File: src/rtl/instr_fetch_queue.sv
// Instruction fetch stage: issues sequential word fetches to instruction memory,
// queues in-order responses with their PCs, and presents the head to decode.
module instr_fetch_queue #(
  parameter int              XLEN     = 64,
  parameter logic [XLEN-1:0] RESET_PC = '0,
  parameter int              DEPTH    = 4
) (
  input  logic            clk_in,
  input  logic            rst_n_in,
  output logic            imem_req_valid_out,
  input  logic            imem_req_ready_in,
  output logic [XLEN-1:0] imem_req_addr_out,
  input  logic            imem_resp_valid_in,
  input  logic [31:0]     imem_resp_data_in,
  input  logic            redirect_in,
  input  logic [XLEN-1:0] redirect_pc_in,
  input  logic            stall_in,
  output logic [31:0]     instr_out,
  output logic [XLEN-1:0] pc_out,
  output logic            instr_valid_out
);

  localparam int               PTR_W     = $clog2(DEPTH);
  localparam int               CNT_W     = PTR_W + 1;
  localparam logic [CNT_W:0]   DEPTH_SUM = (CNT_W + 1)'(DEPTH);
  localparam logic [CNT_W-1:0] DEPTH_CNT = CNT_W'(DEPTH);
  localparam logic [31:0]      NOP       = 32'h0000_0013;

  logic [XLEN-1:0]  fetch_pc;
  logic [XLEN-1:0]  resp_pc;
  logic [XLEN-1:0]  fifo_pc    [DEPTH];
  logic [31:0]      fifo_instr [DEPTH];
  logic [PTR_W-1:0] rd_ptr;
  logic [PTR_W-1:0] wr_ptr;
  logic [CNT_W-1:0] count;
  logic [CNT_W-1:0] inflight;
  logic [CNT_W-1:0] drop;

  logic            req_fire;
  logic            resp_drop;
  logic            wr_en;
  logic            rd_en;
  logic [XLEN-1:0] redirect_pc_aligned;

  assign redirect_pc_aligned = redirect_pc_in & ~(XLEN'(3));

  // Entries already queued plus requests still in flight reserve FIFO space,
  // so a response always has a slot to land in.
  assign imem_req_valid_out = rst_n_in && !redirect_in &&
                              (({1'b0, count} + {1'b0, inflight}) < DEPTH_SUM);
  assign imem_req_addr_out  = fetch_pc;
  assign req_fire           = imem_req_valid_out && imem_req_ready_in;

  assign resp_drop = imem_resp_valid_in && (drop != '0);
  assign wr_en     = imem_resp_valid_in && (drop == '0) && !redirect_in;

  assign instr_valid_out = (count != '0);
  assign rd_en           = instr_valid_out && !stall_in && !redirect_in;
  assign instr_out       = instr_valid_out ? fifo_instr[rd_ptr] : NOP;
  assign pc_out          = instr_valid_out ? fifo_pc[rd_ptr] : '0;

  // NOTE: sequential state uses non-blocking assignments so every flop samples
  // the pre-edge values regardless of statement order.
  always_ff @(posedge clk_in or negedge rst_n_in) begin
    if (!rst_n_in) begin
      fetch_pc <= RESET_PC;
      resp_pc  <= RESET_PC;
      rd_ptr   <= '0;
      wr_ptr   <= '0;
      count    <= '0;
      inflight <= '0;
      drop     <= '0;
    end else begin
      inflight <= inflight + CNT_W'(req_fire) - CNT_W'(imem_resp_valid_in);
      if (redirect_in) begin
        // Everything still in flight after this edge belongs to the old path.
        fetch_pc <= redirect_pc_aligned;
        resp_pc  <= redirect_pc_aligned;
        rd_ptr   <= '0;
        wr_ptr   <= '0;
        count    <= '0;
        drop     <= inflight - CNT_W'(imem_resp_valid_in);
      end else begin
        if (req_fire)  fetch_pc <= fetch_pc + XLEN'(4);
        if (resp_drop) drop     <= drop - CNT_W'(1);
        if (wr_en) begin
          wr_ptr  <= wr_ptr + PTR_W'(1);
          resp_pc <= resp_pc + XLEN'(4);
        end
        if (rd_en) rd_ptr <= rd_ptr + PTR_W'(1);
        count <= count + CNT_W'(wr_en) - CNT_W'(rd_en);
      end
    end
  end

  // NOTE: the storage array has no reset; an entry is only read once count
  // says it was written, so its power-up contents never reach the outputs.
  always_ff @(posedge clk_in) begin
    if (wr_en) begin
      fifo_instr[wr_ptr] <= imem_resp_data_in;
      fifo_pc[wr_ptr]    <= resp_pc;
    end
  end

  a_count_bound: assert property (@(posedge clk_in) disable iff (!rst_n_in)
    count <= DEPTH_CNT);
  a_drop_bound: assert property (@(posedge clk_in) disable iff (!rst_n_in)
    drop <= inflight);

endmodule

File: config.mk
export PLATFORM = asap7
export DESIGN_NAME = instr_fetch_queue
export DESIGN_NICKNAME = d
export VERILOG_FILES = /design/src/rtl/instr_fetch_queue.sv
export SDC_FILE = /design/constraint.sdc
export NUM_CORES = 1
export LEC_CHECK = 0
export ABC_AREA = 1
export BUFFER_PORTS_ARGS = -buffer_cell BUFx4_ASAP7_75t_R
export CORE_ASPECT_RATIO = 0.75
export CORE_UTILIZATION = 52
export CORNER = TC
export DETAILED_ROUTE_END_ITERATION = 8
export PLACE_DENSITY = 0.74
export SYNTH_ARGS = -nofsm -noshare
export SYNTH_HDL_FRONTEND = slang
export SYNTH_SLANG_ARGS = --single-unit
File: constraint.sdc
# times in ps, capacitances in fF
create_clock -name clk_in -period 350 [get_ports clk_in]
set_input_delay 35 -clock clk_in [delete_from_list [all_inputs] [get_ports clk_in]]
set_output_delay 35 -clock clk_in [all_outputs]
set_load 1 [all_outputs]
# Yosys cells after proc, flatten, opt, wreduce, memory -nomap -nowiden
# Memories as Yosys holds them, arrays and structs flattened.
# Cells that the tools add are included.
totals:
  ramBits: 384
  output_inout_bits: 162
  elab_cells: 53
  memories: 2
  register_bits: 141
memory_table:
  columns: ["memory", "depth", "word_bits", "rd", "rd_clocked_by_memory_dff", "wr", "line_no", "text"]
  rows:
  - ["fifo_pc", 4, 64, 1, 0, 1, "31", "logic [XLEN-1:0] fifo_pc [DEPTH];"]
  - ["fifo_instr", 4, 32, 1, 0, 1, "32", "logic [31:0] fifo_instr [DEPTH];"]
classes:
  magnitude_cmp: 1
  muxes: 15
  reduce_logical: 17
  n_addsub: 11
op_table:
  columns: ["op", "n"]
  rows:
  - ["64-bit two-way mux", 5]
  - ["64-bit by 3-bit adder with 64-bit output (second input constant)", 2]
  - ["32-bit two-way mux", 1]
  - ["3-bit two-way mux", 3]
  - ["3-bit by 1-bit subtractor with 3-bit output", 3]
  - ["1-bit logical AND", 8]
  - ["2-bit two-way mux", 4]
  - ["2-bit nonzero test", 4]
  - ["3-bit by 1-bit adder with 3-bit output", 2]
  - ["3-bit nonzero test", 2]
  - ["2-bit by 1-bit adder with 2-bit output (second input constant)", 2]
  - ["3-bit by 3-bit adder with 4-bit output", 1]
  - ["4-bit by 3-bit less-than comparator with 1-bit output (second input constant)", 1]
  - ["3-bit logical NOT", 1]
  - ["3-bit by 1-bit subtractor with 3-bit output (second input constant)", 1]
  - ["1-bit logical NOT", 2]
  - ["1-bit two-way mux", 2]

# Logic depth before layout (Yosys ltp)
# Gate-level depths: netlist (run 1).
logic_depth:
  depth_word: 6
  mapped_depth: 11
  depth_no_buf: 11

# Worst setup path before layout (run 1)
# No wires, ideal clock.
synth_path:
  kind: "flip-flop to flip-flop"
  startpoint: "reg inflight[1]"
  endpoint: "reg inflight[2]"
  stages_incl_launch_ff: 12
  path_slack_ps: 21.8
  synth_period_minus_slack_ps: 328.2
  arrival_time_ps: 309.3
  required_time_ps: 331.1
  path_cell_list: "DFFASRHQNx1 > INVx1 > NAND2x1 > NAND3x1 > INVx2 > NAND2x1 > BUFx3 > AND2x2 > NOR2x1 > NOR2x1 > FAx1 > XOR2x2"
synth_via:
  elab_chain_len: 6
synth_lines:
  columns: ["element", "line_no", "text"]
  rows:
  - ["from (decl)", "36", "logic [CNT_W-1:0] inflight;"]
  - ["from (signal assigned)", "74", "inflight <= inflight + CNT_W'(req_fire) - CNT_W'(imem_resp_valid_in);"]
  - ["3-bit by 3-bit adder with 4-bit output", "50", "(({1'b0, count} + {1'b0, inflight}) < DEPTH_SUM);"]
  - ["4-bit by 3-bit less-than comparator with 1-bit output", "50", null]
  - ["1-bit logical AND", "49", "assign imem_req_valid_out = rst_n_in && !redirect_in &&"]
  - ["via imem_req_valid_out", "10", "output logic imem_req_valid_out,"]
  - ["1-bit logical AND", "52", "assign req_fire = imem_req_valid_out && imem_req_ready_in;"]
  - ["3-bit by 1-bit adder with 3-bit output", "74", null]
  - ["3-bit by 1-bit subtractor with 3-bit output", "74", null]
# The timed path passes the listed nets, and every way through them passes these cells.
# A chain may end at the register's enable or synchronous reset.

# Final worst setup path (run 1)
layout_path:
  startpoint: "reg rd_ptr[0]"
  endpoint: "out instr_out[4]"
layout_via:
  elab_chain_len: 2
layout_lines:
  columns: ["element", "line_no", "text"]
  rows:
  - ["from (decl)", "33", "logic [PTR_W-1:0] rd_ptr;"]
  - ["from (signal assigned)", "90", "if (rd_en) rd_ptr <= rd_ptr + PTR_W'(1);"]
  - ["memory read 4 x 32 bit", null, null]
  - ["32-bit two-way mux", "59", "assign instr_out = instr_valid_out ? fifo_instr[rd_ptr] : NOP;"]
  - ["to (decl)", "18", "output logic [31:0] instr_out,"]
# Every way passes these cells.

==> report_table.html, run 1 <==
<table>
<tr><th>Metric</th><th>Value</th></tr>
<tr><th colspan="2">Timing</th></tr>
<tr><td>Final worst path period need</td><td>385 ps</td></tr>
<tr><td>Relative slew slack</td><td>39.6%</td></tr>
<tr><td>Count of endpoints failing hold in the final timing report</td><td>0</td></tr>
<tr><td>Fmax</td><td>2600 MHz</td></tr>
<tr><td>Post-route worst hold slack</td><td>2.42 ps</td></tr>
<tr><td>Final setup fails</td><td>95</td></tr>
<tr><td>Worst path setup slack after routing</td><td>-34.9 ps</td></tr>
<tr><td>Worst-Margin Slew</td><td>193 ps</td></tr>
<tr><td>Period utilisation layout</td><td>110%</td></tr>
<tr><td>Number of pins with negative max-slew slack in the final report</td><td>0</td></tr>
<tr><td>RSZ-0062 raised after global routing</td><td>yes</td></tr>
<tr><td>Clock tree skew after final layout</td><td>13.7 ps</td></tr>
<tr><th colspan="2">Setup path</th></tr>
<tr><td>Worst R2R End</td><td>fifo_instr[1][20]</td></tr>
<tr><td>Critical path buffer and inverter count</td><td>5</td></tr>
<tr><td>Most Frequent Cell on Critical Path</td><td>AO21x1</td></tr>
<tr><td>Reg-to-Reg Start</td><td>drop[0]</td></tr>
<tr><td>Required time reported for the critical path endpoint</td><td>315 ps</td></tr>
<tr><td>Worst path arrival time</td><td>around 350 ps</td></tr>
<tr><td>Series of cell instances along the critical path</td><td>BUFx6f &gt; INVx8 &gt; BUFx12f &gt; BUFx16f &gt; AO21x1 &gt; AO21x1 &gt; AO21x1 &gt; BUFx4f</td></tr>
<tr><td>Start point of the critical path</td><td>rd_ptr[0]</td></tr>
<tr><td>Number of cells on the worst reg-to-reg path</td><td>9</td></tr>
<tr><td>Critical path class</td><td>reg -&gt; out</td></tr>
<tr><td>Capturing element type of the critical path</td><td>output port</td></tr>
<tr><td>Startpoint type of the worst setup path</td><td>register</td></tr>
<tr><td>R2R setup slack</td><td>-0.4 ps</td></tr>
<tr><td>Cell family with the largest share of critical-path delay</td><td>buffers and inverters</td></tr>
<tr><td>Instance count on the critical path</td><td>8</td></tr>
<tr><td>Capture point of the worst path</td><td>instr_out[4]</td></tr>
<tr><td>Cell type of the slowest stage on the worst timing path</td><td>DFFASRHQNx1</td></tr>
<tr><td>Worst-path maximum fanout</td><td>6</td></tr>
<tr><td>Delay of the slowest critical-path stage</td><td>64 ps</td></tr>
<tr><th colspan="2">GRT</th></tr>
<tr><td>Aggregate global-route resource usage</td><td>13.5%</td></tr>
<tr><td>M3 capacity usage during global routing</td><td>a little over a quarter</td></tr>
<tr><td>Largest net degree at the start of global routing</td><td>138</td></tr>
<tr><td>Most Used Layer, Global Route</td><td>M2</td></tr>
<tr><td>Via count of the first global-routing pass</td><td>27387</td></tr>
<tr><td>Wire length of the first global-routing pass</td><td>15300 µm</td></tr>
<tr><td>Global Route M2 Usage</td><td>33.4%</td></tr>
<tr><td>GR M4 Demand/Resource</td><td>approximately 3.4%</td></tr>
<tr><td>GR Overflow Total</td><td>0</td></tr>
<tr><th colspan="2">Die</th></tr>
<tr><td>Initial standard-cell utilization of the core</td><td>52.4%</td></tr>
<tr><td>Number of core rows</td><td>88</td></tr>
<tr><td>Core area</td><td>around 750 µm²</td></tr>
<tr><td>Overall die height</td><td>25.9 µm</td></tr>
<tr><td>Width of the chip</td><td>~34 µm</td></tr>
<tr><td>Die outline area</td><td>about 900 µm²</td></tr>
<tr><td>I/O pin count</td><td>around 260</td></tr>
<tr><th colspan="2">Synth</th></tr>
<tr><td>Synthesized flop and latch total</td><td>513</td></tr>
<tr><td>Warnings from Yosys</td><td>1</td></tr>
<tr><td>Post-synthesis sequential area ratio</td><td>40.9%</td></tr>
<tr><td>Fraction of the mapped netlist area in simple logic gates</td><td>a little over a fifth</td></tr>
<tr><td>Syn avg cell area</td><td>0.130 µm²</td></tr>
<tr><td>Fraction of registers with async set or reset after synthesis</td><td>26.7%</td></tr>
<tr><td>Adder-cell area share of the yosys netlist</td><td>less than 1%</td></tr>
<tr><td>Compound-cell area share of the yosys netlist</td><td>28.4%</td></tr>
<tr><td>Main synth FF type</td><td>DFFHQNx1</td></tr>
<tr><td>Combinational family with the most area after synthesis</td><td>compound AO/OA/AOI/OAI gates</td></tr>
<tr><td>Count of distinct cell types in the synthesized netlist</td><td>43</td></tr>
<tr><td>Post-synthesis xor/xnor area fraction</td><td>about 2.7%</td></tr>
<tr><td>Syn Std Cell Area</td><td>395 µm²</td></tr>
<tr><td>Post-Synthesis Cells</td><td>3034</td></tr>
<tr><th colspan="2">Drt</th></tr>
<tr><td>Average detailed-routed wire length per instance</td><td>2.63 µm</td></tr>
<tr><td>Final routed wirelength across all metal layers</td><td>10300 µm</td></tr>
<tr><td>Via count</td><td>30305</td></tr>
<tr><td>First-iteration detailed-routing DRC count</td><td>583</td></tr>
<tr><td>Number of optimization iterations in the first detailed-route pass</td><td>4</td></tr>
<tr><td># DRC</td><td>0</td></tr>
<tr><td>Post-route ant nets</td><td>0</td></tr>
<tr><td>Vias per Instance</td><td>7.77</td></tr>
<tr><th colspan="2">Layout</th></tr>
<tr><td>Fraction of final layout cells with drive strength greater than 1</td><td>31.5%</td></tr>
<tr><td>Final design utilization</td><td>62.5%</td></tr>
<tr><td>Post-layout nets</td><td>3762</td></tr>
<tr><td>Summed area of non-filler cells in the final layout</td><td>about 470 µm²</td></tr>
<tr><td>Layout Area Growth over Synthesis</td><td>19.4%</td></tr>
<tr><td>FILL cells</td><td>around 3700</td></tr>
<tr><td>Antenna cell count</td><td>0</td></tr>
<tr><td>Most common cell after layout, fill and taps aside</td><td>AO21x1</td></tr>
<tr><td>Commonest non-fill, non-tap cells in the layout</td><td>AO21x1, DFFHQNx1, NOR2x1, NAND2x1, BUFx2</td></tr>
<tr><th colspan="2">Placed design</th></tr>
<tr><td>Place WS</td><td>17.3 ps</td></tr>
<tr><td>Dpl hpwl</td><td>6790 µm</td></tr>
<tr><td>IO Port Bufs</td><td>257</td></tr>
<tr><td>Final weighted congestion in routability-driven placement</td><td>between 0.6 and 0.7</td></tr>
<tr><td>Area after DPL</td><td>approximately 430 µm²</td></tr>
<tr><th colspan="2">Clock network</th></tr>
<tr><td>Worst-path clk slew</td><td>21 ps</td></tr>
<tr><td>H-tree Lvls</td><td>1</td></tr>
<tr><td>TritonCTS clock tree</td><td>done</td></tr>
<tr><td>Worst-skew pair later-pin latency</td><td>105 ps</td></tr>
<tr><td>CTS buffer count</td><td>27</td></tr>
<tr><td>TritonCTS sink count</td><td>513</td></tr>
<tr><td>Buffer levels on the longest clock path</td><td>3</td></tr>
<tr><td>Cell at the root of the clock tree</td><td>BUFx8</td></tr>
<tr><th colspan="2">Run status</th></tr>
<tr><td>Violated checks</td><td>negative setup slack</td></tr>
<tr><td>Run status</td><td>complete, but fails checks</td></tr>
<tr><th colspan="2">Power</th></tr>
<tr><td>Power per cell area</td><td>15500 nW/µm²</td></tr>
<tr><td>Total power of the final layout</td><td>0.00733 W</td></tr>
<tr><td>Leakage power of the design</td><td>432 nW</td></tr>
<tr><td>Largest voltage drop on the vdd net</td><td>6.07 mV</td></tr>
<tr><th colspan="2">Run</th></tr>
<tr><td>Number of max-cap violations</td><td>0</td></tr>
<tr><th colspan="2">Hold path</th></tr>
<tr><td>Class of the tightest hold or removal check</td><td>in -&gt; reg</td></tr>
</table>
-- worst min path at each step --
stage / from / to / slack, ps / cells after the start
final: redirect_pc_in[34] / imem_req_addr_out[34] / 2 / 5
after global routing: redirect_pc_in[27] / resp_pc[27] / 1 / 4
after CTS: redirect_pc_in[34] / imem_req_addr_out[34] / 0.09 / 5
after detailed placement: imem_req_addr_out[4] / imem_req_addr_out[4] / 61 / 1
after global placement: imem_req_addr_out[4] / imem_req_addr_out[4] / 62 / 1
after floorplan: rst_n_in / count[0] / 14 / 0
-- worst reg2reg max path, delay by kind of cell, from the launching register on --
family / cells / stage delay, ps
AOI/OAI and AO/OA: 1 / 25
and+or+nand+nor: 5 / 176
buffers and inverters: 3 / 77
DFF: 1 / 64
-- stage by stage --
stage	setup TNS, ps	cells
2_1_floorplan	0	3173
3_3_place_gp	0	3568
3_5_place_dp	0	3568
4_1_cts	-2292	3885
5_1_grt	-3346	3900
6_report	-2184	3900
-- cell usage after synthesis, drive strengths merged, types with 2 or more instances --
| cell | instances | area share, % |
|---|---|---|
| INV | 195 | 2.2 |
| AO221 | 18 | 0.66 |
| AO21 | 632 | 14 |
| AOI21 | 148 | 4.4 |
| OR2 | 6 | 0.13 |
| XOR2 | 65 | 2.6 |
| AO22 | 3 | 0.10 |
| NOR3 | 6 | 0.24 |
| DFFHQN | 376 | 28 |
| OAI21 | 99 | 2.9 |
| DFFASRHQN | 137 | 13 |
| XNOR2 | 2 | 0.081 |
| BUF | 195 | 4.3 |
| AND3 | 65 | 1.5 |
| FA | 2 | 0.10 |
| NAND3 | 24 | 1.0 |
| OA211 | 5 | 0.15 |
| OR4 | 28 | 0.72 |
| OR3 | 17 | 0.38 |
| AND4 | 8 | 0.21 |
| NAND2 | 295 | 6.7 |
| AOI22 | 5 | 0.18 |
| AND2 | 129 | 2.9 |
| NOR2 | 340 | 7.6 |
| OA21 | 227 | 5.9 |
-- layout make-up --
type,instances,area [µm²],share of cell area [%]
repair buffers,649,68.7,14.6
well taps,221,6.44,1.37
flip-flops and latches,513,162,34.3
inverters,195,8.73,1.85
clock inverters,13,1.20,0.254
multi-input cells,2129,208,44.1
repair inverters,2,0.102,0.0216
tie cells,141,6.17,1.31
clock buffers,37,10.6,2.24
-- flip-flops by register name, summed over array words and instances (netlist names) --
name and count:
rd_ptr 2, count 3, wr_ptr 2, fifo_instr 128, imem_req_addr_out 62, resp_pc 62, fifo_pc 248, inflight 3
drop 3
-- kinds of logic after synthesis --
logic type                 Yosys count
AOI/OAI and AO/OA                 1140
xor gates and xnor gates            67
buffers and inverters              390
and+or+nand+nor                    920
other                                2
DFF                                513
adders and majority gates            2
-- power by group --
part	internal, W	switching [W]	total [W]	leakage (nW)
registers	0.00239	0.000337	0.00272	105
clock network	0.000660	0.000630	0.00129	18.0
logic	0.00182	0.00150	0.00331	309
-- per-layer routing --
layer | part of all wire [%] | wire length [µm] | vias to the layer above
M5 | 2.2 | 224 | 10
M1 | - | - | 11211
M2 | 37 | 3770 | 16551
M6 | 0.049 | 5 | 4
M7 | 0.058 | 6 | -
M4 | 13 | 1380 | 277
M3 | 47 | 4880 | 2252
-- repair_timing --
item | CTS | global route
pin swaps | 49 | 34
setup buffers | 15 | 4
gates cloned | 21 | 11
endpoints found under the setup margin | 95 | 128
hold buffers | 231 | 2
resized for setup | 111 | 84
endpoints found under the hold margin | 373 | 2
No activity file was read; power rests on OpenSTA's default activity.
==> run 2, diff against run 1 <==
--- a/config.mk
+++ b/config.mk
@@ -8,6 +8,7 @@
 export ABC_AREA = 1
 export BUFFER_PORTS_ARGS = -buffer_cell BUFx4_ASAP7_75t_R
 export CORE_ASPECT_RATIO = 0.75
+export CORE_MARGIN = 1.2
 export CORE_UTILIZATION = 52
 export CORNER = TC
 export DETAILED_ROUTE_END_ITERATION = 8
==> run 2 against run 1 <==
- via count increased by 0.77%
- die area increased by 2.7%
- register-to-register slack got worse by 2 ps
- flip-flop and latch count unchanged
- sequential share of layout area increased by 0.13 points
- wire length increased by 0.31%
- the run still ends with negative setup slack unresolved
- worst setup slack improved by 10 ps
- core utilization increased by 0.48 points
- critical path depth decreased by 3
- clock skew decreased by 0.26 ps
- global-route usage decreased by 0.41 points
- maximum frequency increased by 2.7%
==> report_table.html, run 2 (synthesis results as in run 1) <==
<table>
<tr><th>Metric</th><th>Value</th></tr>
<tr><th colspan="2">Timing</th></tr>
<tr><td>Final worst path period need</td><td>375 ps (-10.3 ps)</td></tr>
<tr><td>Worst-Margin Slew</td><td>253 ps (+59.8 ps)</td></tr>
<tr><td>Period utilisation layout</td><td>107% (-2.9 points)</td></tr>
<tr><td>Fmax</td><td>2670 MHz (+2.7%)</td></tr>
<tr><td>Final setup fails</td><td>95 (unchanged)</td></tr>
<tr><td>Worst path setup slack after routing</td><td>-24.7 ps (+10.3 ps)</td></tr>
<tr><td>Number of pins with negative max-slew slack in the final report</td><td>0 (unchanged)</td></tr>
<tr><td>RSZ-0062 raised after global routing</td><td>yes</td></tr>
<tr><td>Count of endpoints failing hold in the final timing report</td><td>0 (unchanged)</td></tr>
<tr><td>Clock tree skew after final layout</td><td>13.4 ps (-0.259 ps)</td></tr>
<tr><td>Relative slew slack</td><td>20.9% (-19 points)</td></tr>
<tr><th colspan="2">Layout</th></tr>
<tr><td>Area occupied by multi-input gates</td><td>208 µm² (about the same)</td></tr>
<tr><td>Antenna cell count</td><td>0 (unchanged)</td></tr>
<tr><td>Fraction of final layout cells with drive strength greater than 1</td><td>31.3% (-0.20 points)</td></tr>
<tr><td>Most common cell after layout, fill and taps aside</td><td>AO21x1</td></tr>
<tr><td>Area used by sequential logic in the layout</td><td>162 µm² (unchanged)</td></tr>
<tr><td>Top register by number of flip-flops</td><td>fifo_pc</td></tr>
<tr><td>FILL cells</td><td>3660 (-0.46%)</td></tr>
<tr><td>Post-layout nets</td><td>3751 (-0.29%)</td></tr>
<tr><td>Summed area of non-filler cells in the final layout</td><td>470 µm² (-0.38%)</td></tr>
<tr><td>Number of standard cells in the final layout excluding fillers</td><td>3885 (-0.38%)</td></tr>
<tr><td>Commonest non-fill, non-tap cells in the layout</td><td>AO21x1, DFFHQNx1, NOR2x1, NAND2x1, BUFx2</td></tr>
<tr><td>Number of flip-flops under the largest register name</td><td>248 (unchanged)</td></tr>
<tr><td>Largest registers ranked by flip-flop count</td><td>fifo_pc x248, fifo_instr x128</td></tr>
<tr><td>Layout Area Growth over Synthesis</td><td>18.9%</td></tr>
<tr><th colspan="2">Clock network</th></tr>
<tr><td>Cell at the root of the clock tree</td><td>BUFx8</td></tr>
<tr><td>H-tree Lvls</td><td>1 (unchanged)</td></tr>
<tr><td>CTS buffer count</td><td>27 (unchanged)</td></tr>
<tr><td>Buffer levels on the longest clock path</td><td>3 (unchanged)</td></tr>
<tr><td>TritonCTS sink count</td><td>513 (unchanged)</td></tr>
<tr><td>Worst-skew pair later-pin latency</td><td>105 ps (about the same)</td></tr>
<tr><td>TritonCTS clock tree</td><td>done</td></tr>
<tr><td>Worst-path clk slew</td><td>21 ps (about the same)</td></tr>
<tr><th colspan="2">Placed design</th></tr>
<tr><td>Area after DPL</td><td>430 µm² (-0.19%)</td></tr>
<tr><td>Cell count after placement</td><td>3558 (-0.28%)</td></tr>
<tr><td>Final weighted congestion in routability-driven placement</td><td>0.648 (+7.0%)</td></tr>
<tr><td>Dpl hpwl</td><td>6880 µm (+1.2%)</td></tr>
<tr><td>IO Port Bufs</td><td>257 (unchanged)</td></tr>
<tr><th colspan="2">Drt</th></tr>
<tr><td>First-iteration detailed-routing DRC count</td><td>686 (+18%)</td></tr>
<tr><td>Average detailed-routed wire length per instance</td><td>2.65 µm (+0.70%)</td></tr>
<tr><td>Via count</td><td>30537 (+0.77%)</td></tr>
<tr><td>Number of optimization iterations in the first detailed-route pass</td><td>4 (unchanged)</td></tr>
<tr><td>Vias per Instance</td><td>7.86 (+1.2%)</td></tr>
<tr><td>Final routed wirelength across all metal layers</td><td>10300 µm (+0.31%)</td></tr>
<tr><td># DRC</td><td>0 (unchanged)</td></tr>
<tr><td>Post-route ant nets</td><td>0 (unchanged)</td></tr>
<tr><th colspan="2">Power</th></tr>
<tr><td>Power per cell area</td><td>15500 nW/µm² (-0.51%)</td></tr>
<tr><td>Largest voltage drop on the vdd net</td><td>7.59 mV (+25%)</td></tr>
<tr><td>Leakage power of the design</td><td>428 nW (-0.89%)</td></tr>
<tr><th colspan="2">Setup path</th></tr>
<tr><td>Critical path class</td><td>reg -&gt; out</td></tr>
<tr><td>Capturing element type of the critical path</td><td>output port</td></tr>
<tr><td>R2R setup slack</td><td>-3 ps (-2 ps)</td></tr>
<tr><td>Required time reported for the critical path endpoint</td><td>315 ps (about the same)</td></tr>
<tr><td>Worst-path maximum fanout</td><td>13 (+7)</td></tr>
<tr><td>Startpoint type of the worst setup path</td><td>register</td></tr>
<tr><td>Worst path arrival time</td><td>340 ps (-10 ps)</td></tr>
<tr><th colspan="2">Run status</th></tr>
<tr><td>Violated checks</td><td>negative setup slack</td></tr>
<tr><td>Run status</td><td>complete, but fails checks</td></tr>
<tr><th colspan="2">Die</th></tr>
<tr><td>Initial standard-cell utilization of the core</td><td>53.0% (+0.60 points)</td></tr>
<tr><td>Die outline area</td><td>899 µm² (+2.7%)</td></tr>
<tr><td>Overall die height</td><td>26.3 µm (+1.5%)</td></tr>
<tr><td>I/O pin count</td><td>264 (unchanged)</td></tr>
<tr><td>Width of the chip</td><td>34.2 µm (+1.2%)</td></tr>
<tr><td>Number of core rows</td><td>87 (-1.1%)</td></tr>
<tr><td>Core area</td><td>746 µm² (-1.1%)</td></tr>
<tr><th colspan="2">GRT</th></tr>
<tr><td>Via count of the first global-routing pass</td><td>27519 (+0.48%)</td></tr>
<tr><td>Largest net degree at the start of global routing</td><td>86 (-38%)</td></tr>
<tr><td>Wire length of the first global-routing pass</td><td>15300 µm (about the same)</td></tr>
<tr><td>GR Overflow Total</td><td>0 (unchanged)</td></tr>
<tr><td>Aggregate global-route resource usage</td><td>13.1% (-0.41 points)</td></tr>
<tr><th colspan="2">Hold path</th></tr>
<tr><td>Class of the tightest hold or removal check</td><td>in -&gt; reg</td></tr>
<tr><th colspan="2">Run</th></tr>
<tr><td>Number of max-cap violations</td><td>0 (unchanged)</td></tr>
</table>
==> run 2: final timing paths <==
check / from / endpoint / cells after the start
worst max-delay path: count[2] / pc_out[10] / 5
worst min-delay path: redirect_pc_in[4] / resp_pc[4] / 4
worst max register to register: count[1] / imem_req_addr_out[56] / 12
worst min register to register: imem_req_addr_out[4] / imem_req_addr_out[4] / 1
max in group asynchronous: rst_n_in / resp_pc[18] / 6
min in group asynchronous: rst_n_in / imem_req_addr_out[44] / 5
==> run 2: critical path, cell delays in order (launching register included) <==
cell and delay, ps:
DFFASRHQNx1 62, AND3x2 46, BUFx10 33, BUFx4f 36, AOI21x1 22, BUFx4f 23
==> run 2: metal layers <==
layer / track usage (%) / share of wire [%] / up-vias / routed length (µm)
M2: 30.7 / 35 / 16574 / 3570
M6: 0.129 / 0.17 / 0 / 17
M3: 26.6 / 48 / 2407 / 4930
M4: 4.06 / 14 / 352 / 1460
M1: - / - / 11190 / -
M7: 0 / 0 / - / 0
M5: 2.33 / 3.2 / 14 / 325
==> run 2: cell type report <==
cell class | instances | area share, %
tie cells | 141 | 1.31
clock inverters | 12 | 0.273
flip-flops and latches | 513 | 34.4
inverters | 195 | 1.87
well taps | 218 | 1.35
multi-input cells | 2129 | 44.3
repair inverters | 2 | 0.0341
repair buffers | 638 | 14.3
clock buffers | 37 | 2.19
==> run 2: through the flow <==
step	total power, W	setup TNS [ps]	utilization (%)	worst slack (ps)	hold slack, ps
after floorplan	0.00486	0	-	21.8	13.8
after global placement	0.00563	0	57.6	13.7	61.3
after detailed placement	0.00566	0	57.6	10.7	63.3
after CTS	0.00719	-1588	62.5	-21.7	0.438
after global routing	0.00746	-2865	63.0	-35.3	0.572
final	0.00726	-1706	63.0	-24.7	4.71
==> run 2: timing repair <==
item,CTS,global route
hold buffers,228,4
endpoints found under the setup margin,95,201
setup buffers,9,9
endpoints found under the hold margin,269,6
cloned,19,9
pin swaps,64,15
resized for setup,141,30
==> run 2: where the power goes <==
group	total, W	internal [W]	switching, W
combinational	0.00328	0.00178	0.00150
clock	0.00126	0.000639	0.000624
sequential	0.00272	0.00239	0.000335
total	0.00726	0.00481	0.00246
==> run 3, diff against run 2 <==
--- a/config.mk
+++ b/config.mk
@@ -13,6 +13,7 @@
 export CORNER = TC
 export DETAILED_ROUTE_END_ITERATION = 8
 export PLACE_DENSITY = 0.74
+export SETUP_SLACK_MARGIN = 30.0
 export SYNTH_ARGS = -nofsm -noshare
 export SYNTH_HDL_FRONTEND = slang
 export SYNTH_SLANG_ARGS = --single-unit
==> run 3 against run 2 <==
- the flow still finishes with violations (negative setup slack)
- largest cell class unchanged
- clock power about the same
- final area up 2.0%
- critical path depth up 2
- die area unchanged
- power up 1.3%
- combinational power up 2%
- non-clock buffer count up 52
- maximum frequency down 1.7%
- sequential power about the same
- first-iteration DRC count down 13%
- worst setup slack worse by 6.4 ps
- flip-flop and latch count unchanged
- critical path type unchanged
==> report_table.html, run 3 (synthesis results as in run 1) <==
<table>
<tr><th>Metric</th><th>Value</th></tr>
<tr><th colspan="2">Power</th></tr>
<tr><td>Largest voltage drop on the vdd net</td><td>7.74 mV (+1.9%)</td></tr>
<tr><td>Part of the power in registers</td><td>37.0% (-0.5 points)</td></tr>
<tr><td>Proportion of power drawn by the clock network</td><td>17.4% (about the same)</td></tr>
<tr><td>Switching Share</td><td>34.0% (+0.14 points)</td></tr>
<tr><td>NetSw</td><td>0.00250 W (+1.7%)</td></tr>
<tr><td>Power per cell area</td><td>15400 nW/µm² (-0.69%)</td></tr>
<tr><td>Cell internal pwr</td><td>0.00486 W (+1.1%)</td></tr>
<tr><td>Share of total power in combinational logic</td><td>45.6% (+0.5 points)</td></tr>
<tr><td>Leakage power of the design</td><td>445 nW (+3.9%)</td></tr>
<tr><th colspan="2">Setup path</th></tr>
<tr><td>Critical path class</td><td>reg -&gt; out</td></tr>
<tr><td>Cell type of the slowest stage on the worst timing path</td><td>DFFASRHQNx1</td></tr>
<tr><td>Required time reported for the critical path endpoint</td><td>315 ps (about the same)</td></tr>
<tr><td>R2R setup slack</td><td>6 ps (+8 ps)</td></tr>
<tr><td>Series of cell instances along the critical path</td><td>BUFx6f &gt; INVx8 &gt; BUFx12f &gt; AO21x1 &gt; AO21x1 &gt; AO21x1 &gt; BUFx4f</td></tr>
<tr><td>Reg-to-Reg Start</td><td>count[2]</td></tr>
<tr><td>Worst R2R End</td><td>imem_req_addr_out[7]</td></tr>
<tr><td>Delay of the slowest critical-path stage</td><td>65 ps (+4 ps)</td></tr>
<tr><td>Number of cells on the worst reg-to-reg path</td><td>12 (unchanged)</td></tr>
<tr><td>Critical path buffer and inverter count</td><td>4 (+1)</td></tr>
<tr><td>Instance count on the critical path</td><td>7 (+2)</td></tr>
<tr><td>Capturing element type of the critical path</td><td>output port</td></tr>
<tr><td>Startpoint type of the worst setup path</td><td>register</td></tr>
<tr><td>Cell family with the largest share of critical-path delay</td><td>buffers and inverters</td></tr>
<tr><td>Worst path arrival time</td><td>346 ps (+6 ps)</td></tr>
<tr><td>Most Frequent Cell on Critical Path</td><td>AO21x1</td></tr>
<tr><td>Worst-path maximum fanout</td><td>31 (+18)</td></tr>
<tr><th colspan="2">Placed design</th></tr>
<tr><td>Final weighted congestion in routability-driven placement</td><td>0.627 (-3.2%)</td></tr>
<tr><td>Dpl hpwl</td><td>6800 µm (-1.1%)</td></tr>
<tr><td>IO Port Bufs</td><td>257 (unchanged)</td></tr>
<tr><td>Cell count after placement</td><td>3558 (unchanged)</td></tr>
<tr><th colspan="2">Run</th></tr>
<tr><td>Number of max-cap violations</td><td>0 (unchanged)</td></tr>
<tr><th colspan="2">Drt</th></tr>
<tr><td>Vias per Instance</td><td>7.91 (+0.60%)</td></tr>
<tr><td># DRC</td><td>0 (unchanged)</td></tr>
<tr><td>Average detailed-routed wire length per instance</td><td>2.73 µm (+2.8%)</td></tr>
<tr><td>Post-route ant nets</td><td>0 (unchanged)</td></tr>
<tr><td>Number of optimization iterations in the first detailed-route pass</td><td>6 (+2)</td></tr>
<tr><td>First-iteration detailed-routing DRC count</td><td>600 (-13%)</td></tr>
<tr><td>Final routed wirelength across all metal layers</td><td>10700 µm (+4.1%)</td></tr>
<tr><td>Via count</td><td>31125 (+1.9%)</td></tr>
<tr><th colspan="2">Clock network</th></tr>
<tr><td>CTS buffer count</td><td>27 (unchanged)</td></tr>
<tr><td>Cell at the root of the clock tree</td><td>BUFx8</td></tr>
<tr><td>TritonCTS sink count</td><td>513 (unchanged)</td></tr>
<tr><td>H-tree Lvls</td><td>1 (unchanged)</td></tr>
<tr><td>Worst-skew pair later-pin latency</td><td>103 ps (-3 ps)</td></tr>
<tr><td>TritonCTS clock tree</td><td>done</td></tr>
<tr><td>Worst-path clk slew</td><td>21 ps (about the same)</td></tr>
<tr><td>Buffer levels on the longest clock path</td><td>3 (unchanged)</td></tr>
<tr><th colspan="2">Layout</th></tr>
<tr><td>Area occupied by multi-input gates</td><td>210 µm² (+0.82%)</td></tr>
<tr><td>Fraction of final layout cells with drive strength greater than 1</td><td>33.0% (+1.7 points)</td></tr>
<tr><td>Post-layout nets</td><td>3804 (+1.4%)</td></tr>
<tr><td>Number of standard cells in the final layout excluding fillers</td><td>3936 (+1.3%)</td></tr>
<tr><td>FILL cells</td><td>3591 (-1.9%)</td></tr>
<tr><td>Antenna cell count</td><td>0 (unchanged)</td></tr>
<tr><td>Largest registers ranked by flip-flop count</td><td>fifo_pc x248, fifo_instr x128</td></tr>
<tr><td>Area used by sequential logic in the layout</td><td>162 µm² (unchanged)</td></tr>
<tr><td>Commonest non-fill, non-tap cells in the layout</td><td>AO21x1, DFFHQNx1, NOR2x1, NAND2x1, OA21x2</td></tr>
<tr><td>Layout Area Growth over Synthesis</td><td>21.3%</td></tr>
<tr><td>Most common cell after layout, fill and taps aside</td><td>AO21x1</td></tr>
<tr><td>Number of flip-flops under the largest register name</td><td>248 (unchanged)</td></tr>
<tr><td>Final design utilization</td><td>64.2% (+1.3 points)</td></tr>
<tr><td>Top register by number of flip-flops</td><td>fifo_pc</td></tr>
<tr><th colspan="2">Die</th></tr>
<tr><td>Number of core rows</td><td>87 (unchanged)</td></tr>
<tr><td>Initial standard-cell utilization of the core</td><td>53.0% (unchanged)</td></tr>
<tr><td>Width of the chip</td><td>34.2 µm (unchanged)</td></tr>
<tr><td>Die outline area</td><td>899 µm² (unchanged)</td></tr>
<tr><td>I/O pin count</td><td>264 (unchanged)</td></tr>
<tr><td>Overall die height</td><td>26.3 µm (unchanged)</td></tr>
<tr><td>Core area</td><td>746 µm² (unchanged)</td></tr>
<tr><th colspan="2">Timing</th></tr>
<tr><td>Summed negative setup slack over all endpoints</td><td>-2133 ps (-427 ps)</td></tr>
<tr><td>Relative slew slack</td><td>41.5% (+21 points)</td></tr>
<tr><td>Clock tree skew after final layout</td><td>12.7 ps (-0.708 ps)</td></tr>
<tr><td>RSZ-0062 raised after global routing</td><td>yes</td></tr>
<tr><td>Fmax</td><td>2620 MHz (-1.7%)</td></tr>
<tr><td>Final worst path period need</td><td>381 ps (+6.41 ps)</td></tr>
<tr><td>Final setup fails</td><td>94 (-1.1%)</td></tr>
<tr><td>Count of endpoints failing hold in the final timing report</td><td>0 (unchanged)</td></tr>
<tr><td>Worst path setup slack after routing</td><td>-31.1 ps (-6.41 ps)</td></tr>
<tr><td>Number of pins with negative max-slew slack in the final report</td><td>0 (unchanged)</td></tr>
<tr><td>Period utilisation layout</td><td>109% (+1.8 points)</td></tr>
<tr><td>Worst-Margin Slew</td><td>187 ps (-65.8 ps)</td></tr>
<tr><td>Post-route worst hold slack</td><td>1.81 ps (-2.90 ps)</td></tr>
<tr><th colspan="2">GRT</th></tr>
<tr><td>Aggregate global-route resource usage</td><td>13.2% (+0.064 points)</td></tr>
<tr><td>Wire length of the first global-routing pass</td><td>15400 µm (+0.65%)</td></tr>
<tr><td>GR Overflow Total</td><td>0 (unchanged)</td></tr>
<tr><td>Largest net degree at the start of global routing</td><td>137 (+59%)</td></tr>
<tr><td>Via count of the first global-routing pass</td><td>27767 (+0.90%)</td></tr>
<tr><th colspan="2">Hold path</th></tr>
<tr><td>Number of cells on the worst hold path</td><td>4 (unchanged)</td></tr>
<tr><td>Start point of the worst min-delay path</td><td>imem_resp_data_in[17]</td></tr>
<tr><td>Class of the tightest hold or removal check</td><td>in -&gt; reg</td></tr>
<tr><td>Worst-case hold path end point</td><td>fifo_instr[1][17]</td></tr>
<tr><th colspan="2">Run status</th></tr>
<tr><td>Violated checks</td><td>negative setup slack</td></tr>
<tr><td>Run status</td><td>complete, but fails checks</td></tr>
</table>
==> run 3: changes by cell type in the layout (fill, tap and decap cells not counted), sizes merged <==
cell,change
BUF,+53
INV,-5
CKINVDC,+2
NOR2,+1
==> run 3: worst max-delay path by stage <==
stage                from            to  slack (ps)
2_1_floorplan  resp_pc[2]   resp_pc[63]          31
3_3_place_gp   resp_pc[2]   resp_pc[48]          18
3_5_place_dp   resp_pc[2]   resp_pc[48]          13
4_1_cts         rd_ptr[0]    pc_out[25]         -30
5_1_grt         rd_ptr[0]    pc_out[25]         -44
6_report        rd_ptr[1]  instr_out[1]         -31
==> run 3: stage by stage <==
step                instance area (µm²)  setup WS (ps)  power [W]
floorplan                           401           30.8    0.00486
global placement                    429           17.6    0.00562
detailed placement                  429           13.2    0.00566
CTS                                 468          -29.5    0.00723
global route                        479          -43.9    0.00757
finish                              479          -31.1    0.00736
==> run 3: power groups by stage <==
stage                     logic, W  clock network [W]  registers (W)
after CTS                  0.00323            0.00128        0.00272
after global placement     0.00285                  0        0.00277
after floorplan            0.00211                  0        0.00275
after global routing       0.00349            0.00133        0.00274
after detailed placement   0.00287                  0        0.00278
final                      0.00335            0.00128        0.00272
==> run 3: cell type report <==
cell class                 count  share of cell area [%]
timing repair buffer         690                    15.5
inverter                     195                    1.87
multi-input combinational   2130                    43.7
tap                          218                    1.33
clock inverter                 9                   0.323
tie                          141                    1.29
clock buffer                  38                    2.20
timing repair inverter         2                  0.0487
sequential                   513                    33.7
==> run 3: timing repair <==
| item | 4_1_cts | 5_1_grt |
|---|---|---|
| setup endpoints to repair | 345 | 396 |
| hold endpoints to repair | 346 | 1 |
| resized for setup | 179 | 94 |
| hold buffers | 214 | 1 |
| setup buffers | 28 | 46 |
| gates cloned | 21 | 21 |
| pin swaps | 63 | 68 |
==> run 3: metal layers <==
layer,GRT usage [%],up-vias,wire (µm)
M7,0,-,0
M1,-,11292,-
M4,3.75,373,1550
M6,0,0,23
M5,2.41,24,337
M2,30.9,16893,3690
M3,26.9,2543,5130
==> run 3: worst register-to-register path: stages (launching register included) <==
cell and delay [ps]:
DFFASRHQNx1 62, BUFx3 22, BUFx6f 15, AND4x1 35, NAND3x1 18, INVx2 18
NAND2x2 16, BUFx6f 22, BUFx3 20, INVx3 11, BUFx2 40, AO21x1 26
AO21x1 18
